This run uses the IHP SG13G2 PDK with a modified .lib file. The gates' delay, capacitance and power values were changed, so the results differ from those of the original IHP SG13G2. The other PDK files (.lef, .gds, wire RC) are unchanged.

===== config.mk =====
export PLATFORM = ihp-sg13g2
export DESIGN_NAME = clock_set_ctrl
export DESIGN_NICKNAME = d
export VERILOG_FILES = /design/src/rtl/clock_set_pkg.sv /design/src/rtl/clock_set_ctrl_btn_repeat.sv /design/src/rtl/clock_set_ctrl.sv
export SDC_FILE = /design/constraint.sdc
export NUM_CORES = 1
export LEC_CHECK = 0
export BUFFER_PORTS_ARGS = -buffer_cell sg13g2_buf_2
export CORE_UTILIZATION = 45
export CTS_BUF_LIST = sg13g2_buf_4
export CTS_CLUSTER_SIZE = 7
export DETAILED_ROUTE_END_ITERATION = 10
export LIB_FILES = /design/modified/sg13g2_stdcell_typ_1p20V_25C.lib
export REMOVE_ABC_BUFFERS = 1
export SKIP_CTS_REPAIR_TIMING = 1
export SLEW_MARGIN = 0
export SYNTH_ARGS = -nofsm -noshare
export SYNTH_HDL_FRONTEND = slang
export SYNTH_SLANG_ARGS = --single-unit

===== constraint.sdc =====
create_clock -name clk -period 2 [get_ports clk]
set_clock_uncertainty 0.05 [all_clocks]
set_input_delay 0.4 -clock clk [delete_from_list [all_inputs] [get_ports clk]]
set_output_delay 0.4 -clock clk [all_outputs]
set_load 0.02 [all_outputs]

===== src/rtl/clock_set_pkg.sv =====
`default_nettype none
// ============================================================================
// Module      : clock_set_pkg
// Description : Shared types, field encodings and BCD helpers for the
//               clock/calendar setting controller.
// Revision    : 1.0 - initial release
// ============================================================================
package clock_set_pkg;

    localparam logic [2:0] c_FIELD_NONE  = 3'd0;
    localparam logic [2:0] c_FIELD_HOUR  = 3'd1;
    localparam logic [2:0] c_FIELD_MIN   = 3'd2;
    localparam logic [2:0] c_FIELD_AMPM  = 3'd3;
    localparam logic [2:0] c_FIELD_YEAR  = 3'd4;
    localparam logic [2:0] c_FIELD_MONTH = 3'd5;
    localparam logic [2:0] c_FIELD_DAY   = 3'd6;

    // Each set state is encoded as the field it edits, so edit_field is the state.
    typedef enum logic [2:0] {
        ST_RUN   = c_FIELD_NONE,
        ST_HOUR  = c_FIELD_HOUR,
        ST_MIN   = c_FIELD_MIN,
        ST_AMPM  = c_FIELD_AMPM,
        ST_YEAR  = c_FIELD_YEAR,
        ST_MONTH = c_FIELD_MONTH,
        ST_DAY   = c_FIELD_DAY
    } state_e;

    localparam logic [2:0] c_ST_RUN   = ST_RUN;
    localparam logic [2:0] c_ST_HOUR  = ST_HOUR;
    localparam logic [2:0] c_ST_MIN   = ST_MIN;
    localparam logic [2:0] c_ST_AMPM  = ST_AMPM;
    localparam logic [2:0] c_ST_YEAR  = ST_YEAR;
    localparam logic [2:0] c_ST_MONTH = ST_MONTH;
    localparam logic [2:0] c_ST_DAY   = ST_DAY;

    // Two-digit BCD values {tens, ones}; out-of-range inputs snap to the wrap target.
    function automatic logic [7:0] bcd_inc(input logic [7:0] v, input logic [7:0] lo,
                                           input logic [7:0] hi);
        if (v >= hi || v < lo)
            return lo;
        else if (v[3:0] >= 4'd9)
            return {v[7:4] + 4'd1, 4'd0};
        else
            return {v[7:4], v[3:0] + 4'd1};
    endfunction

    function automatic logic [7:0] bcd_dec(input logic [7:0] v, input logic [7:0] lo,
                                           input logic [7:0] hi);
        if (v <= lo || v > hi)
            return hi;
        else if (v[3:0] == 4'd0)
            return {v[7:4] - 4'd1, 4'd9};
        else
            return {v[7:4], v[3:0] - 4'd1};
    endfunction

    function automatic logic [7:0] days_in_month(input logic [7:0] month, input logic [7:0] year);
        logic [3:0] mod_sum;
        // (10*t + o) mod 4 == (2*t[0] + o) mod 4
        mod_sum = {2'b00, year[4], 1'b0} + year[3:0];
        case (month)
            8'h02:                      return (mod_sum[1:0] == 2'b00) ? 8'h29 : 8'h28;
            8'h04, 8'h06, 8'h09, 8'h11: return 8'h30;
            default:                    return 8'h31;
        endcase
    endfunction

endpackage
`default_nettype wire


===== src/rtl/clock_set_ctrl_btn_repeat.sv =====
`default_nettype none
// ============================================================================
// Module      : btn_repeat
// Description : Press-edge detector with hold-to-repeat step generation.
// Revision    : 1.0 - initial release
// ============================================================================
module btn_repeat #(
    parameter int DELAY_CYC = 500,
    parameter int RATE_CYC  = 100
) (
    input  logic clk,
    input  logic reset,
    input  logic btn,
    input  logic clr,
    output logic press,
    output logic step
);

    localparam int c_MAX_CYC = (DELAY_CYC > RATE_CYC) ? DELAY_CYC : RATE_CYC;
    localparam int c_CW      = $clog2(c_MAX_CYC + 1);
    localparam logic [c_CW-1:0] c_DELAY_LAST = c_CW'(DELAY_CYC - 1);
    localparam logic [c_CW-1:0] c_RATE_LAST  = c_CW'(RATE_CYC - 1);

    logic            r_btn_q;
    logic            r_rep;
    logic [c_CW-1:0] r_cnt;
    logic            w_hit;

    assign press = btn & ~r_btn_q;
    assign w_hit = btn & (r_rep ? (r_cnt == c_RATE_LAST) : (r_cnt == c_DELAY_LAST));
    assign step  = (press | w_hit) & ~clr;

    always_ff @(posedge clk) begin
        if (!reset) begin
            r_btn_q <= 1'b0;
            r_rep   <= 1'b0;
            r_cnt   <= '0;
        end else begin
            r_btn_q <= btn;
            if (!btn || clr) begin
                r_cnt <= '0;
                r_rep <= 1'b0;
            end else if (w_hit) begin
                r_cnt <= '0;
                r_rep <= 1'b1;
            end else begin
                r_cnt <= r_cnt + 1'b1;
            end
        end
    end

endmodule
`default_nettype wire


===== src/rtl/clock_set_ctrl.sv =====
`default_nettype none
// ============================================================================
// Module      : clock_set_ctrl
// Description : Button-driven time/date setting controller with auto-repeat,
//               edited-field blink, timeout abort and single-strobe load.
// Revision    : 1.0 - initial release
// ============================================================================
module clock_set_ctrl
    import clock_set_pkg::*;
#(
    parameter int CLK_HZ          = 100_000_000,
    parameter int REPEAT_DELAY_MS = 500,
    parameter int REPEAT_RATE_MS  = 100,
    parameter int BLINK_HZ        = 2,
    parameter int TIMEOUT_S       = 10
) (
    input  logic       clk,
    input  logic       reset,
    input  logic       btn_mode,
    input  logic       btn_up,
    input  logic       btn_down,
    input  logic       cur_am_pm,
    input  logic [3:0] cur_hour_10d,
    input  logic [3:0] cur_hour_1d,
    input  logic [3:0] cur_min_10d,
    input  logic [3:0] cur_min_1d,
    input  logic [3:0] cur_y_10d,
    input  logic [3:0] cur_y_1d,
    input  logic [3:0] cur_m_10d,
    input  logic [3:0] cur_m_1d,
    input  logic [3:0] cur_d_10d,
    input  logic [3:0] cur_d_1d,
    output logic       set_mode,
    output logic [2:0] edit_field,
    output logic       blink,
    output logic       load,
    output logic       new_am_pm,
    output logic [3:0] new_hour_10d,
    output logic [3:0] new_hour_1d,
    output logic [3:0] new_min_10d,
    output logic [3:0] new_min_1d,
    output logic [3:0] new_y_10d,
    output logic [3:0] new_y_1d,
    output logic [3:0] new_m_10d,
    output logic [3:0] new_m_1d,
    output logic [3:0] new_d_10d,
    output logic [3:0] new_d_1d
);

    localparam int c_DELAY_CYC   = (CLK_HZ / 1000) * REPEAT_DELAY_MS;
    localparam int c_RATE_CYC    = (CLK_HZ / 1000) * REPEAT_RATE_MS;
    localparam int c_BLINK_HALF  = CLK_HZ / (2 * BLINK_HZ);
    localparam int c_TIMEOUT_CYC = CLK_HZ * TIMEOUT_S;
    localparam int c_BW          = $clog2(c_BLINK_HALF + 1);
    localparam int c_TW          = $clog2(c_TIMEOUT_CYC + 1);
    localparam logic [c_BW-1:0] c_BLINK_LAST   = c_BW'(c_BLINK_HALF - 1);
    localparam logic [c_TW-1:0] c_TIMEOUT_LAST = c_TW'(c_TIMEOUT_CYC - 1);

    logic [2:0]      r_state;
    logic            r_mode_q;
    logic            r_load;
    logic            r_blink;
    logic [c_BW-1:0] r_blink_cnt;
    logic [c_TW-1:0] r_idle;
    logic            r_am_pm;
    logic [7:0]      r_hour;
    logic [7:0]      r_min;
    logic [7:0]      r_year;
    logic [7:0]      r_month;
    logic [7:0]      r_day;

    logic       w_mode_edge;
    logic       w_both;
    logic       w_up_press;
    logic       w_dn_press;
    logic       w_up_step;
    logic       w_dn_step;
    logic       w_set;
    logic       w_inc;
    logic       w_dec;
    logic       w_activity;
    logic       w_timeout;
    logic [7:0] w_dim;

    assign w_both = btn_up & btn_down;

    btn_repeat #(
        .DELAY_CYC (c_DELAY_CYC),
        .RATE_CYC  (c_RATE_CYC)
    ) u_rep_up (
        .clk   (clk),
        .reset (reset),
        .btn   (btn_up),
        .clr   (w_both),
        .press (w_up_press),
        .step  (w_up_step)
    );

    btn_repeat #(
        .DELAY_CYC (c_DELAY_CYC),
        .RATE_CYC  (c_RATE_CYC)
    ) u_rep_dn (
        .clk   (clk),
        .reset (reset),
        .btn   (btn_down),
        .clr   (w_both),
        .press (w_dn_press),
        .step  (w_dn_step)
    );

    assign w_mode_edge = btn_mode & ~r_mode_q;
    assign w_set       = (r_state != c_ST_RUN);
    // A mode edge in the same cycle as a step takes precedence; the step is lost.
    assign w_inc       = w_set & w_up_step & ~w_both & ~w_mode_edge;
    assign w_dec       = w_set & w_dn_step & ~w_both & ~w_mode_edge;
    assign w_activity  = w_mode_edge | w_up_press | w_dn_press | w_up_step | w_dn_step;
    assign w_timeout   = w_set & (r_idle == c_TIMEOUT_LAST);
    assign w_dim       = days_in_month(r_month, r_year);

    always_ff @(posedge clk) begin
        if (!reset) begin
            r_state  <= c_ST_RUN;
            r_mode_q <= 1'b0;
            r_load   <= 1'b0;
            r_am_pm  <= 1'b0;
            r_hour   <= 8'h01;
            r_min    <= 8'h00;
            r_year   <= 8'h00;
            r_month  <= 8'h01;
            r_day    <= 8'h01;
        end else begin
            r_mode_q <= btn_mode;
            r_load   <= 1'b0;
            if (w_mode_edge) begin
                case (r_state)
                    c_ST_RUN: begin
                        r_state <= c_ST_HOUR;
                        r_am_pm <= cur_am_pm;
                        r_hour  <= {cur_hour_10d, cur_hour_1d};
                        r_min   <= {cur_min_10d, cur_min_1d};
                        r_year  <= {cur_y_10d, cur_y_1d};
                        r_month <= {cur_m_10d, cur_m_1d};
                        r_day   <= {cur_d_10d, cur_d_1d};
                    end
                    c_ST_MONTH: begin
                        r_state <= c_ST_DAY;
                        if (r_day > w_dim)
                            r_day <= w_dim;
                    end
                    c_ST_DAY: begin
                        r_state <= c_ST_RUN;
                        r_load  <= 1'b1;
                    end
                    default: r_state <= r_state + 3'd1;
                endcase
            end else if (w_timeout) begin
                r_state <= c_ST_RUN;
            end else if (w_inc || w_dec) begin
                case (r_state)
                    c_ST_HOUR:  r_hour  <= w_inc ? bcd_inc(r_hour, 8'h01, 8'h12)
                                                 : bcd_dec(r_hour, 8'h01, 8'h12);
                    c_ST_MIN:   r_min   <= w_inc ? bcd_inc(r_min, 8'h00, 8'h59)
                                                 : bcd_dec(r_min, 8'h00, 8'h59);
                    c_ST_AMPM:  r_am_pm <= ~r_am_pm;
                    c_ST_YEAR:  r_year  <= w_inc ? bcd_inc(r_year, 8'h00, 8'h99)
                                                 : bcd_dec(r_year, 8'h00, 8'h99);
                    c_ST_MONTH: r_month <= w_inc ? bcd_inc(r_month, 8'h01, 8'h12)
                                                 : bcd_dec(r_month, 8'h01, 8'h12);
                    c_ST_DAY:   r_day   <= w_inc ? bcd_inc(r_day, 8'h01, w_dim)
                                                 : bcd_dec(r_day, 8'h01, w_dim);
                    default:    r_state <= r_state;
                endcase
            end
        end
    end

    always_ff @(posedge clk) begin
        if (!reset) begin
            r_blink     <= 1'b1;
            r_blink_cnt <= '0;
            r_idle      <= '0;
        end else begin
            if (!w_set || w_mode_edge || w_timeout || w_inc || w_dec) begin
                r_blink     <= 1'b1;
                r_blink_cnt <= '0;
            end else if (r_blink_cnt == c_BLINK_LAST) begin
                r_blink     <= ~r_blink;
                r_blink_cnt <= '0;
            end else begin
                r_blink_cnt <= r_blink_cnt + 1'b1;
            end

            if (!w_set || w_activity)
                r_idle <= '0;
            else
                r_idle <= r_idle + 1'b1;
        end
    end

    assign set_mode     = w_set;
    assign edit_field   = r_state;
    assign blink        = r_blink;
    assign load         = r_load;
    assign new_am_pm    = r_am_pm;
    assign new_hour_10d = r_hour[7:4];
    assign new_hour_1d  = r_hour[3:0];
    assign new_min_10d  = r_min[7:4];
    assign new_min_1d   = r_min[3:0];
    assign new_y_10d    = r_year[7:4];
    assign new_y_1d     = r_year[3:0];
    assign new_m_10d    = r_month[7:4];
    assign new_m_1d     = r_month[3:0];
    assign new_d_10d    = r_day[7:4];
    assign new_d_1d     = r_day[3:0];

endmodule
`default_nettype wire


===== ihp-sg13g2_excerpts/config.mk =====
# Excerpt of ihp-sg13g2/config.mk
# A value set with ?= is a default, which the design's own settings replace.
export DONT_USE_CELLS += \
sg13g2_lgcp_1 \
sg13g2_sighold \
sg13g2_slgcp_1 \
sg13g2_dfrbp_2
export CORE_MARGIN ?= 17.5
export PLACE_DENSITY ?= 0.65
export MIN_ROUTING_LAYER    ?= Metal2
export MAX_ROUTING_LAYER    ?= Metal5

===== ihp-sg13g2_excerpts/tech.lef =====
# Excerpt of ihp-sg13g2/lef/sg13g2_tech.lef
LAYER Metal2
  TYPE ROUTING ;
  DIRECTION VERTICAL ;
  PITCH 0.48 ;
  WIDTH 0.20 ;
END Metal2
LAYER Metal3
  TYPE ROUTING ;
  DIRECTION HORIZONTAL ;
  PITCH 0.42 ;
  WIDTH 0.20 ;
END Metal3
LAYER Metal4
  TYPE ROUTING ;
  DIRECTION VERTICAL ;
  PITCH 0.48 ;
  WIDTH 0.20 ;
END Metal4
LAYER Metal5
  TYPE ROUTING ;
  DIRECTION HORIZONTAL ;
  PITCH 0.42 ;
  WIDTH 0.20 ;
END Metal5
# Excerpt of ihp-sg13g2/lef/sg13g2_stdcell.lef
SITE CoreSite
  CLASS CORE ;
  SIZE 0.48 BY 3.78 ;
END CoreSite

===== ihp-sg13g2_excerpts/setRC.tcl =====
# Excerpt of ihp-sg13g2/setRC.tcl
# kohm/um and pF/um, for estimates until the routed wires are extracted.
set_layer_rc -layer Metal2 -resistance 2.53519E-03 -capacitance 1.69121E-04
set_layer_rc -layer Metal3 -resistance 1.54329E-03 -capacitance 1.82832E-04
set_layer_rc -layer Metal4 -resistance 6.31424E-04 -capacitance 1.66454E-04
set_layer_rc -layer Metal5 -resistance 6.84051E-04 -capacitance 8.57431E-05
set_wire_rc -signal -resistance 2.07259E-03 -capacitance 1.73072E-04
set_wire_rc -clock -resistance 2.48603E-03 -capacitance 1.44812E-04

===== ihp-sg13g2_excerpts/modified/cells.lib =====
/* modified .lib (not the original values) */
/* An excerpt, not the whole library; the values are the modified ones that the flow read. It holds,
   for a selection of cell families, the type with the most total area after synthesis (run 1). It
   also covers part of the worst setup path after synthesis (run 1). Some of that path's arcs have
   their delay table, with only the index points near the path's slews and loads. Further tables are
   examples, with their first few index points only. Other cells, attributes and tables are omitted.
   */
/* /design/modified/sg13g2_stdcell_typ_1p20V_25C.lib (modified) */
library (sg13g2_stdcell_typ_1p20V_25C) {
  delay_model : table_lookup;
  capacitive_load_unit (1,pf);
  leakage_power_unit : "1pW";
  time_unit : "1ns";
  voltage_unit : "1V";
  nom_voltage : 1.2;
  power_lut_template (POWER_7x7ds1) {
    variable_1 : input_transition_time;
    variable_2 : total_output_net_capacitance;
  }
  lu_table_template (TIMING_DELAY_7x7ds1) {
    variable_1 : input_net_transition;
    variable_2 : total_output_net_capacitance;
  }
  power_lut_template (passive_POWER_7x1ds1) {
    variable_1 : input_transition_time;
  }
  cell (sg13g2_a21oi_1) {
    area : 9.072;
    cell_leakage_power : 145.386;
    pin (Y) {
      direction : "output";
      function : "!((A1*A2)+B1)";
      max_capacitance : 0.3;
      timing () {
        related_pin : "A2";
        timing_sense : negative_unate;
        timing_type : combinational;
        cell_rise (TIMING_DELAY_7x7ds1) {
          index_1 ("0.0186, 0.0966, 0.174");
          index_2 ("0.001, 0.0234");
          values ( \
            "0.0428575, 0.145432", \
            "0.0648371, 0.171317", \
            "0.0781061, 0.193031" \
          );
        }
      }
    }
    pin (A1) {
      direction : "input";
      capacitance : 0.00340573;
    }
    pin (A2) {
      direction : "input";
      capacitance : 0.00344592;
    }
    pin (B1) {
      direction : "input";
      capacitance : 0.00325247;
    }
  }
  cell (sg13g2_and2_1) {
    area : 9.072;
    cell_leakage_power : 156.875;
    pin (X) {
      direction : "output";
      function : "(A*B)";
      max_capacitance : 0.3;
    }
    pin (A) {
      direction : "input";
      capacitance : 0.00254256;
    }
    pin (B) {
      direction : "input";
      capacitance : 0.00253612;
    }
  }
  cell (sg13g2_and4_1) {
    area : 14.5152;
    pin (X) {
      direction : "output";
      function : "(A*B*C*D)";
      max_capacitance : 0.3;
      timing () {
        related_pin : "A";
        timing_sense : positive_unate;
        timing_type : combinational;
        cell_fall (TIMING_DELAY_7x7ds1) {
          index_1 ("0.0186, 0.0966");
          index_2 ("0.001, 0.0234");
          values ( \
            "0.0705353, 0.133793", \
            "0.110205, 0.174904" \
          );
        }
      }
    }
    pin (A) {
      direction : "input";
      capacitance : 0.00236977;
    }
    pin (B) {
      direction : "input";
      capacitance : 0.00249579;
    }
    pin (C) {
      direction : "input";
      capacitance : 0.00249119;
    }
    pin (D) {
      direction : "input";
      capacitance : 0.00249915;
    }
  }
  cell (sg13g2_buf_1) {
    area : 7.2576;
    cell_leakage_power : 103.698;
    pin (X) {
      direction : "output";
      function : "A";
      max_capacitance : 0.3;
    }
    pin (A) {
      direction : "input";
      capacitance : 0.00192388;
    }
  }
  cell (sg13g2_buf_2) {
    area : 9.072;
    pin (X) {
      direction : "output";
      function : "A";
      max_capacitance : 0.6;
      timing () {
        related_pin : "A";
        timing_sense : positive_unate;
        timing_type : combinational;
        cell_fall (TIMING_DELAY_7x7ds1) {
          index_1 ("0.0186, 0.0966, 0.174");
          index_2 ("0.001, 0.0468");
          values ( \
            "0.0500591, 0.100506", \
            "0.0798095, 0.131322", \
            "0.0993692, 0.152444" \
          );
        }
      }
    }
    pin (A) {
      direction : "input";
      capacitance : 0.00222637;
    }
  }
  cell (sg13g2_dfrbpq_1) {
    area : 48.9888;
    cell_leakage_power : 888.298;
    pin (Q) {
      direction : "output";
      function : "IQ";
      max_capacitance : 0.3;
      timing () {
        related_pin : "CLK";
        timing_sense : non_unate;
        timing_type : rising_edge;
        cell_rise (TIMING_DELAY_7x7ds1) {
          index_1 ("0.0186, 0.0966");
          index_2 ("0.001, 0.0234, 0.039");
          values ( \
            "0.0969134, 0.137365, 0.164221", \
            "0.120207, 0.161015, 0.187943" \
          );
        }
      }
    }
    pin (CLK) {
      direction : "input";
      capacitance : 0.0034621;
      internal_power () {
        rise_power (passive_POWER_7x1ds1) {
          index_1 ("0.0186, 0.0966");
          values ( \
            "0.0124829, 0.0120464" \
          );
        }
      }
    }
    pin (D) {
      direction : "input";
      capacitance : 0.00177452;
    }
    pin (RESET_B) {
      direction : "input";
      capacitance : 0.00635832;
    }
    ff (IQ,IQN) {
      clear : "RESET_B'";
      clocked_on : "CLK";
      next_state : "D";
    }
  }
  cell (sg13g2_inv_1) {
    area : 5.4432;
    cell_leakage_power : 55.4428;
    pin (Y) {
      direction : "output";
      function : "!(A)";
      max_capacitance : 0.3;
      timing () {
        related_pin : "A";
        timing_sense : negative_unate;
        timing_type : combinational;
        cell_fall (TIMING_DELAY_7x7ds1) {
          index_1 ("0.0186, 0.0966, 0.174");
          index_2 ("0.001, 0.0234");
          values ( \
            "0.0194861, 0.0707052", \
            "0.0388905, 0.115493", \
            "0.0493987, 0.148857" \
          );
        }
      }
    }
    pin (A) {
      direction : "input";
      capacitance : 0.00338359;
    }
  }
  cell (sg13g2_mux2_1) {
    area : 18.144;
    cell_leakage_power : 288.217;
    pin (X) {
      direction : "output";
      function : "(!S*A0)+(S*A1)";
      max_capacitance : 0.3;
      timing () {
        related_pin : "A0";
        timing_sense : positive_unate;
        timing_type : combinational;
        cell_rise (TIMING_DELAY_7x7ds1) {
          index_1 ("0.0186, 0.0966, 0.174");
          index_2 ("0.001, 0.0234, 0.039");
          values ( \
            "0.0583219, 0.110455, 0.143224", \
            "0.0845385, 0.136917, 0.169757", \
            "0.102379, 0.155416, 0.188362" \
          );
        }
      }
    }
    pin (A0) {
      direction : "input";
      capacitance : 0.00269713;
    }
    pin (A1) {
      direction : "input";
      capacitance : 0.00279807;
    }
    pin (S) {
      direction : "input";
      capacitance : 0.0048988;
    }
  }
  cell (sg13g2_nand2_1) {
    area : 7.2576;
    cell_leakage_power : 78.8082;
    pin (Y) {
      direction : "output";
      function : "!(A*B)";
      max_capacitance : 0.3;
      internal_power () {
        related_pin : "B";
        rise_power (POWER_7x7ds1) {
          index_1 ("0.0186, 0.0966, 0.174");
          index_2 ("0.001, 0.0234, 0.039");
          values ( \
            "0.00270459, 0.00290915, 0.00287493", \
            "0.00249308, 0.00272041, 0.00272762", \
            "0.00265438, 0.00263491, 0.00268636" \
          );
        }
      }
    }
    pin (A) {
      direction : "input";
      capacitance : 0.00291479;
    }
    pin (B) {
      direction : "input";
      capacitance : 0.0030079;
    }
  }
  cell (sg13g2_nand3_1) {
    area : 9.072;
    pin (Y) {
      direction : "output";
      function : "!(A*B*C)";
      max_capacitance : 0.3;
      timing () {
        related_pin : "B";
        timing_sense : negative_unate;
        timing_type : combinational;
        cell_rise (TIMING_DELAY_7x7ds1) {
          index_1 ("0.0186, 0.0966, 0.174");
          index_2 ("0.001, 0.0234, 0.039");
          values ( \
            "0.0292418, 0.0921643, 0.135058", \
            "0.0564765, 0.135059, 0.179111", \
            "0.071409, 0.169691, 0.218359" \
          );
        }
      }
    }
    pin (A) {
      direction : "input";
      capacitance : 0.00290857;
    }
    pin (B) {
      direction : "input";
      capacitance : 0.00303958;
    }
    pin (C) {
      direction : "input";
      capacitance : 0.00300896;
    }
  }
  cell (sg13g2_nor2_1) {
    area : 7.2576;
    cell_leakage_power : 75.4604;
    pin (Y) {
      direction : "output";
      function : "!(A+B)";
      max_capacitance : 0.3;
      internal_power () {
        related_pin : "B";
        rise_power (POWER_7x7ds1) {
          index_1 ("0.0186, 0.0966, 0.174");
          index_2 ("0.001, 0.0234");
          values ( \
            "0.00214703, 0.00254861", \
            "0.00206685, 0.00230515", \
            "0.00221496, 0.00228389" \
          );
        }
      }
    }
    pin (A) {
      direction : "input";
      capacitance : 0.003588;
    }
    pin (B) {
      direction : "input";
      capacitance : 0.00344449;
    }
  }
  cell (sg13g2_nor4_1) {
    area : 10.8864;
    pin (Y) {
      direction : "output";
      function : "!(A+B+C+D)";
      max_capacitance : 0.3;
      timing () {
        related_pin : "C";
        timing_sense : negative_unate;
        timing_type : combinational;
        cell_rise (TIMING_DELAY_7x7ds1) {
          index_1 ("0.0186, 0.0966, 0.174");
          index_2 ("0.001, 0.0234");
          values ( \
            "0.065413, 0.244247", \
            "0.0814492, 0.261559", \
            "0.0928265, 0.277962" \
          );
        }
      }
    }
    pin (A) {
      direction : "input";
      capacitance : 0.00352436;
    }
    pin (B) {
      direction : "input";
      capacitance : 0.00354354;
    }
    pin (C) {
      direction : "input";
      capacitance : 0.00350735;
    }
    pin (D) {
      direction : "input";
      capacitance : 0.00334246;
    }
  }
  cell (sg13g2_o21ai_1) {
    area : 9.072;
    cell_leakage_power : 229.218;
    pin (Y) {
      direction : "output";
      function : "!((A1+A2)*B1)";
      max_capacitance : 0.3;
      timing () {
        related_pin : "A1";
        timing_sense : negative_unate;
        timing_type : combinational;
        cell_rise (TIMING_DELAY_7x7ds1) {
          index_1 ("0.0186, 0.0966");
          index_2 ("0.001, 0.0234, 0.039");
          values ( \
            "0.0581521, 0.194555, 0.287956", \
            "0.082953, 0.222748, 0.316395" \
          );
        }
      }
    }
    pin (A1) {
      direction : "input";
      capacitance : 0.003911;
    }
    pin (A2) {
      direction : "input";
      capacitance : 0.0038751;
    }
    pin (B1) {
      direction : "input";
      capacitance : 0.00372317;
    }
  }
  cell (sg13g2_or2_1) {
    area : 9.072;
    cell_leakage_power : 184.981;
    pin (X) {
      direction : "output";
      function : "(A+B)";
      max_capacitance : 0.3;
    }
    pin (A) {
      direction : "input";
      capacitance : 0.00212313;
    }
    pin (B) {
      direction : "input";
      capacitance : 0.00197552;
    }
  }
  cell (sg13g2_or4_1) {
    area : 14.5152;
    pin (X) {
      direction : "output";
      function : "(A+B+C+D)";
      max_capacitance : 0.3;
      timing () {
        related_pin : "B";
        timing_sense : positive_unate;
        timing_type : combinational;
        cell_fall (TIMING_DELAY_7x7ds1) {
          index_1 ("0.0966, 0.174, 0.3294");
          index_2 ("0.001, 0.0234");
          values ( \
            "0.230715, 0.327385", \
            "0.252699, 0.350046", \
            "0.28681, 0.387426" \
          );
        }
      }
    }
    pin (A) {
      direction : "input";
      capacitance : 0.00222555;
    }
    pin (B) {
      direction : "input";
      capacitance : 0.00214755;
    }
    pin (C) {
      direction : "input";
      capacitance : 0.00211938;
    }
    pin (D) {
      direction : "input";
      capacitance : 0.00204877;
    }
  }
  cell (sg13g2_tiehi) {
    area : 7.2576;
    cell_leakage_power : 53.4208;
    pin (L_HI) {
      direction : "output";
      function : "1";
    }
  }
  cell (sg13g2_xnor2_1) {
    area : 14.5152;
    cell_leakage_power : 305.784;
    pin (Y) {
      direction : "output";
      function : "!(A^B)";
      max_capacitance : 0.3;
      timing () {
        related_pin : "A";
        timing_sense : non_unate;
        timing_type : combinational;
        cell_rise (TIMING_DELAY_7x7ds1) {
          index_1 ("0.0186, 0.0966, 0.174");
          index_2 ("0.001, 0.0234, 0.039");
          values ( \
            "0.0467806, 0.160317, 0.237658", \
            "0.0704665, 0.187981, 0.265636", \
            "0.0851806, 0.211876, 0.290201" \
          );
        }
      }
    }
    pin (A) {
      direction : "input";
      capacitance : 0.00460987;
    }
    pin (B) {
      direction : "input";
      capacitance : 0.00417241;
    }
  }
}

The following results are with the modified .lib, not the original.
-- The excerpt's cells in the synthesized netlist (run 1)
- cells by type (library cell ; number ; area (um2)):
    dfrbpq_1 ; 158 ; 7740.2
    nor2_1 ; 167 ; 1212.0
    nand2_1 ; 127 ; 921.7
    xnor2_1 ; 57 ; 827.4
    buf_1 ; 105 ; 762.0
    o21ai_1 ; 79 ; 716.7
    a21oi_1 ; 61 ; 553.4
    nand3_1 ; 59 ; 535.2
    inv_1 ; 48 ; 261.3
    and2_1 ; 27 ; 244.9
    and4_1 ; 15 ; 217.7
    nor4_1 ; 20 ; 217.7
    mux2_1 ; 11 ; 199.6
    or2_1 ; 16 ; 145.2
    buf_2 ; 12 ; 108.9
    or4_1 ; 5 ; 72.6
    tiehi ; 1 ; 7.3
    other types (16) ; 269 ; 3169.0
    all cells ; 1237 ; 17912.9

-- Worst setup path after synthesis (run 1), arc by arc
Ideal clock, no wire load.
- path kind: input to register
- arrival at the input port: 0.4000 ns
- arc by arc (library cell ; timing arc ; transitions ; input transition (ns) ; fanout ; output load (pF) ; arc delay (ns) ; arrival at the output (ns)):
    inv_1 ; A -> Y ; rise -> fall ; 0.0000 ; 5 ; 0.0162 ; 0.0455 ; 0.4455
    nor4_1 ; C -> Y ; fall -> rise ; 0.0500 ; 1 ; 0.0029 ; 0.0873 ; 0.5329
    nand4_1 ; A -> Y ; rise -> fall ; 0.0766 ; 4 ; 0.0112 ; 0.1593 ; 0.6921
    or4_1 ; B -> X ; fall -> fall ; 0.1607 ; 1 ; 0.0022 ; 0.2541 ; 0.9462
    buf_2 ; A -> X ; fall -> fall ; 0.0448 ; 10 ; 0.0291 ; 0.0912 ; 1.0375
    and4_1 ; A -> X ; fall -> fall ; 0.0467 ; 1 ; 0.0019 ; 0.0874 ; 1.1248
    buf_1 ; A -> X ; fall -> fall ; 0.0240 ; 6 ; 0.0189 ; 0.0814 ; 1.2062
    nand3_1 ; B -> Y ; fall -> rise ; 0.0548 ; 1 ; 0.0029 ; 0.0480 ; 1.2542
    nand3_1 ; A -> Y ; rise -> fall ; 0.0375 ; 1 ; 0.0019 ; 0.0551 ; 1.3093
    buf_1 ; A -> X ; fall -> fall ; 0.0447 ; 6 ; 0.0171 ; 0.0850 ; 1.3942
    or2_1 ; A -> X ; fall -> fall ; 0.0506 ; 1 ; 0.0034 ; 0.1240 ; 1.5182
    a21oi_1 ; A2 -> Y ; fall -> rise ; 0.0326 ; 1 ; 0.0018 ; 0.0503 ; 1.5686
- data arrival time: 1.5686 ns
- required time: 1.8738 ns
- path slack: 0.3053 ns

The following results are with the modified .lib, not the original.
==> flow_metrics.py, run 1 <==
metrics = {
    "synthesis": {
        "synth-simple-area-share_pct": 29.0,
        "yosysUniqueCellTypes": 33,
        "synth_cells": 1237,
        "ys_seq_elements": 158,
        "yosysWarnings": 1,
        "synth_xor_area_share_pct": 8.83,
        "yosys-top-cells-area": "dfrbpq_1, nor2_1, nand2_1",
        "synthesis.area_sq_mm": 0.0179,
        "synth_mux_area_share_pct": 1.11,
        "synth_top_cell_by_area": "dfrbpq_1",
        "avgSynthCellArea_sq_um": 14.5,
        "synth_comb_area_leader": "simple AND/OR/NAND/NOR gates",
        "synth_top_area_share_pct": 43.2,
        "ys_seq_area_share_pct": 43.2,
        "synth_compound_area_share_pct": 11.0,
    },
    "floorplanning": {
        "die_y_microns": 235,
        "die_w_microns": 235,
        "die-area_sq_mm": 0.0550,
        "initial_core_util_pct": 45.8,
        "core_sq_mm": 0.0392,
        "boundaryPins": 93,
        "tapCellCount": 0,
        "rows": 52,
    },
    "cts": {
        "htree_levels": 5,
        "clock_sinks": 158,
        "cts_inserted_buffers": 49,
        "cts_root_buf": "buf_4",
        "path_clk_slew_ns": 0.04,
        "clk_latency_ns": 0.31,
        "cts_tree": "done",
        "clockBufferDepth": 3,
    },
    "routing": {
        "viasPerCell": 5.81,
        "route.detailed.drc": 0,
        "ant_nets": 0,
        "wl_per_cell_microns": 23.0,
        "drt-initial-drc-count": 430,
        "routed_wl_microns": 34400,
        "dr.pass1.iters": 5,
        "routed-via-count": 8708,
    },
    "sta": {
        "fin_crit_sh_pct": 91.0,
        "fmax_ghz": 0.549,
        "drv_fanout": 1,
        "rsz0062_at_grt": "false",
        "slew_headroom_pct": 87.2,
        "finalHoldViolCount": 0,
        "finalCriticalPeriod_ns": 1.82,
        "tightest_slew_ns": 0.321,
        "setup_violations": 0,
        "drv_slew": 0,
    },
    "outcome": {
        "violations": "fanout limit",
        "outcome": "finished with violations",
    },
    "setup_path": {
        "crit_required_ns": 2.17,
        "regToRegSetupSlack_ns": 0.18,
        "arrival_ns": 1.99,
        "cpMaxStageDelayCell": "or4_1",
        "reg2reg_from": "u_rep_up.r_cnt[15]",
        "critPathCaptureType": "flip-flop",
        "crit_path_max_fanout": 7,
        "r2r.worst_path.cells": 11,
        "crit_chain": "inv_1 > nor4_1 > nand4_1 > or4_1 > nand2_1 > buf_2 > buf_2 > nand2_1 > nor4_1 > o21ai_1 > a21oi_1",
        "reg2reg_to": "r_year[5]",
        "slowest_delay_ns": 0.36,
        "crit_type": "flip-flop to flip-flop",
        "cp-start-kind": "flip-flop",
    },
    "hold_path": {
        "whs_path_depth": 1,
        "hold_start": "u_rep_dn.r_cnt[0]",
        "min_to": "u_rep_dn.r_cnt[0]",
        "hp-class": "flip-flop to flip-flop",
    },
    "placed_design": {
        "place_congestion": 0.494,
        "dp_hpwl_microns": 26700,
        "port_buffers": 92,
        "place_area_sq_mm": 0.0195,
    },
    "power": {
        "finalPower_mw": 7.99,
        "power.density_mw_per_mm2": 394,
        "pwr-share-seq_pct": 62.7,
        "leakagePower_nw": 1230,
        "internal-power_mw": 6.43,
        "ir_worst_vdd_uv": 5170,
        "pwr-share-clk_pct": 24.2,
        "power_frac_comb_pct": 13.1,
        "switchingPower_mw": 1.55,
        "p_sw_share_pct": 19.5,
    },
    "layout": {
        "finalNetCount": 1544,
        "final_area_sq_mm": 0.0203,
        "drive_above_1_share_pct": 9.88,
        "area_growth_pct": 13.1,
        "filler_cell_count": 2354,
        "multi_input_area_sq_mm": 0.00895,
        "regArea_sq_mm": 0.00774,
        "diodes": 0,
    },
    "job": {
        "drv_cap": 0,
    },
    "global_route": {
        "grt_pass1_vias": 8759,
        "grt_overflow": 0,
        "antenna_found_initial": 0,
        "grt_pass1_wl_microns": 54500,
        "grtUsageTotal_pct": 8.26,
        "grt_max_degree": 17,
    },
}
[worst max-delay path by stage]
stage / from / endpoint / depth (start not counted)
global route: u_rep_up.r_cnt[0] / r_year[5] / 12
floorplan: btn_mode / r_min[6] / 9
CTS: u_rep_up.r_cnt[15] / r_year[5] / 11
finish: u_rep_up.r_cnt[15] / r_year[5] / 11
detailed placement: btn_up / r_year[5] / 12
global placement: btn_up / r_year[7] / 12
[cells in the mapped netlist (all sizes together)]
library cell,instances
and4,15
a22oi,19
xnor2,57
nand3b,7
mux2,11
nand2,127
and2,27
inv,48
nor2b,17
or2,16
nor4,23
dfrbpq,158
o21ai,79
tiehi,1
nand3,59
xor2,52
buf,121
a21oi,61
a21o,16
a221oi,20
and3,11
or3,6
or4,5
nand2b,32
nor2,168
nor3,47
nand4,34
[power groups by stage]
stage          clock network (mW)  registers, mW  logic, mW
6_report                     1.93           5.01       1.05
5_1_grt                      2.12           5.01       1.15
4_1_cts                      1.97           5.01       1.04
3_5_place_dp                    0           5.06       1.03
3_3_place_gp                    0           5.06       1.03
2_1_floorplan                   0           5.11      0.642
[layout make-up]
type | instances | share of cell area, %
Clock buffer | 49 | 3.51
Clock inverter | 2 | 0.0538
Inverter | 48 | 1.29
Multi-Input combinational cell | 909 | 44.2
Sequential cell | 158 | 38.2
Tie cell | 158 | 5.66
Timing Repair Buffer | 174 | 7.08
[kinds of logic after synthesis]
group / after synthesis
xor+xnor: 109
compound gates: 195
mux: 11
other cells: 1
simple gates: 594
buf+inv: 169
flops: 158
[metrics by stage]
stage | setup WS (ns) | hold WS (ns) | std cells | utilization, % | TNS (ns)
4_1_cts | 0.200 | 0.140 | 1498 | 51.7 | 0
6_report | 0.180 | 0.137 | 1498 | 51.7 | 0
3_3_place_gp | 0.0280 | 0.128 | 1447 | 49.9 | 0
5_1_grt | 0.00480 | 0.146 | 1498 | 51.7 | 0
3_5_place_dp | -0.0654 | 0.134 | 1447 | 49.9 | -0.174
2_1_floorplan | -0.429 | 0.117 | 1273 | - | -8.43
[state kept, by name (all words and copies together), names as in the netlist, 3 cells and up]
name,count
r_blink_cnt,25
u_rep_up.r_cnt,26
r_idle,30
r_min,8
edit_field,3
r_day,8
r_month,8
r_hour,8
u_rep_dn.r_cnt,26
r_year,8
[metal layers]
metal	track usage (%)	routed length, microns	vias up
Metal5	0	0	-
Metal3	13.5	15600	156
Metal4	0.0712	942	0
Metal2	20.1	17900	3910
Metal1	-	-	4642
[critical path, delay by kind of cell (launching register included)]
| kind | cells | cell delay, ns |
|---|---|---|
| buf+inv | 3 | 0.27 |
| simple gates | 6 | 1.15 |
| flops | 1 | 0.13 |
| compound gates | 2 | 0.13 |
[cells in the final DEF, fill, tap and decap left out, types with 20 or more instances in the layout]
master    synthesis  final
buf_4             1     49
tiehi             1    158
nor3_1           46     46
a221oi_1         20     20
and2_1           27     27
nor2_1          167    167
a21oi_1          61     61
nand2b_1         32     32
xor2_1           52     52
nand3_1          59     59
xnor2_1          57     57
nor4_1           20     20
buf_2            12     94
buf_1           105     80
o21ai_1          79     79
nand4_1          34     34
nand2_1         127    127
inv_1            48     50
dfrbpq_1        158    158
(Power assumes the default switching activity.)
==> run 2, diff against run 1 <==
==> constraint.sdc (replaced) <==
create_clock -name clk -period 1.9 [get_ports clk]
set_clock_uncertainty 0.05 [all_clocks]
set_input_delay 0.38 -clock clk [delete_from_list [all_inputs] [get_ports clk]]
set_output_delay 0.38 -clock clk [all_outputs]
set_load 0.02 [all_outputs]
The following results are with the modified .lib, not the original.
==> run 2 against run 1 <==
Compared with the run above: the flow still finishes with violations (fanout limit); power rose by 5.2%; worst setup slack got worse by 0.012 ns; combinational power rose by 6%; register-to-register slack barely moved; non-clock buffer count rose by 16; via count rose by 0.56%; core utilization rose by 0.33 points; count of clock-buffer cells in the layout did not move; final area rose by 0.65%; global-route usage rose by 0.20 points; clock power rose by 5%.
==> flow_metrics.py, run 2 (synthesis results as in run 1) <==
metrics = {
    "layout": {
        "largest_reg_flops": 30,
        "top_register": "r_idle",
        "finalNetCount": 1560,
        "area_growth_pct": 13.8,
        "filler_cell_count": 2349,
        "final_common_cell": "nor2_1",
        "final_cell_mix": "nor2_1, dfrbpq_1, tiehi",
        "reg_top3": "r_idle x30, u_rep_dn.r_cnt x26, u_rep_up.r_cnt x26",
        "drive_above_1_share_pct": 10.3,
        "diodes": 0,
        "stdcell_count": 1514,
    },
    "global_route": {
        "antenna_found_initial": 0,
        "grt_pass1_vias": 8963,
        "grt_overflow": 0,
        "grt_max_degree": 17,
        "grtUsageTotal_pct": 8.46,
        "grt_pass1_wl_microns": 56000,
    },
    "setup_path": {
        "crit_required_ns": 2.08,
        "crit_path_start": "r_idle[5]",
        "critPathCaptureType": "flip-flop",
        "cp-start-kind": "flip-flop",
        "arrival_ns": 1.91,
        "reg2reg_from": "r_idle[5]",
        "r2r.worst_path.cells": 9,
        "cpMaxStageDelayCell": "and4_1",
        "crit_path_max_fanout": 8,
        "crit_type": "flip-flop to flip-flop",
        "crit_chain": "nand4_1 > nor3_1 > and4_1 > nor2_1 > buf_1 > nand4_1 > or2_1 > buf_2 > nor2_1",
        "regToRegSetupSlack_ns": 0.17,
        "slowest_delay_ns": 0.30,
    },
    "routing": {
        "dr.pass1.iters": 5,
        "ant_nets": 0,
        "wl_per_cell_microns": 22.9,
        "routed-via-count": 8757,
        "viasPerCell": 5.78,
        "route.detailed.drc": 0,
        "drt-initial-drc-count": 552,
        "routed_wl_microns": 34700,
    },
    "outcome": {
        "outcome": "finished with violations",
        "violations": "fanout limit",
    },
    "cts": {
        "cts_inserted_buffers": 49,
        "htree_levels": 5,
        "path_clk_slew_ns": 0.03,
        "clock_sinks": 158,
        "clockBufferDepth": 3,
        "cts_tree": "done",
        "clk_latency_ns": 0.31,
        "cts_root_buf": "buf_4",
    },
    "placed_design": {
        "port_buffers": 92,
        "dpl.cell_count": 1456,
        "dp_hpwl_microns": 26900,
        "place_congestion": 0.476,
    },
    "sta": {
        "finalCriticalPeriod_ns": 1.73,
        "finalHoldViolCount": 0,
        "fmax_ghz": 0.577,
        "tightest_slew_ns": 0.312,
        "slew_headroom_pct": 87.6,
        "drv_fanout": 1,
        "rsz0062_at_grt": "false",
        "hold_slack_ns": 0.136,
        "fin_setup_tns_ns": 0,
        "fin_crit_sh_pct": 91.2,
        "setup_violations": 0,
        "drv_slew": 0,
    },
    "floorplanning": {
        "die_y_microns": 235,
        "core_sq_mm": 0.0392,
        "initial_core_util_pct": 45.8,
        "tapCellCount": 0,
        "die_w_microns": 235,
        "die-area_sq_mm": 0.0550,
        "rows": 52,
        "boundaryPins": 93,
    },
    "power": {
        "power.density_mw_per_mm2": 412,
        "leakagePower_nw": 1220,
        "ir_worst_vdd_uv": 6370,
    },
    "hold_path": {
        "hp-class": "flip-flop to flip-flop",
        "whs_path_depth": 1,
        "hold_start": "r_blink_cnt[0]",
    },
    "job": {
        "drv_cap": 0,
    },
}
run 2: cell count changes in the layout (fill, tap and decap cells not counted):
cell,change
buf_1,+8
buf_2,+8
run 2: per-stage QoR:
| step | instance area, sq um | util [%] | total power, mW | worst slack [ns] |
|---|---|---|---|---|
| global route | 20400 | 52.1 | 8.73 | 0.00392 |
| detailed placement | 19600 | 50.1 | 6.42 | -0.0604 |
| finish | 20400 | 52.1 | 8.41 | 0.168 |
| CTS | 20300 | 51.9 | 8.44 | 0.112 |
| floorplan | 18100 | - | 6.06 | -0.509 |
| global placement | 19600 | 50.1 | 6.41 | -0.0189 |
run 2: worst max-delay path, delay by kind of cell, from the launching register on:
kind | cells | cell delay [ns]
buffers and inverters | 2 | 0.23
flip-flops | 1 | 0.13
AND/OR/NAND/NOR | 7 | 1.25
run 2: worst paths after layout:
path                          end
setup / recovery  r_blink_cnt[24]
hold / removal     r_blink_cnt[0]
setup reg to reg  r_blink_cnt[24]
hold reg to reg    r_blink_cnt[0]
run 2: final cells by class:
type | count | area, sq um | share of cell area, %
clock inverter | 2 | 10.9 | 0.0534
inverter | 48 | 261 | 1.28
clock buffer | 49 | 711 | 3.49
multi-input combinational | 909 | 8950 | 43.9
tie | 158 | 1150 | 5.63
timing repair buffer | 190 | 1560 | 7.67
sequential | 158 | 7740 | 38.0
run 2: power breakdown:
group / switching [mW] / internal [mW] / total [mW]
Sequential: 0.0764 / 5.20 / 5.28
Clock: 0.912 / 1.11 / 2.02
Combinational: 0.644 / 0.464 / 1.11
Total: 1.63 / 6.77 / 8.41
run 2: layer usage:
metal	track usage [%]	vias to the layer above	routed length, microns
Metal5	0	-	0
Metal4	0	0	995
Metal3	13.9	202	15700
Metal2	20.6	3879	18000
Metal1	-	4676	-
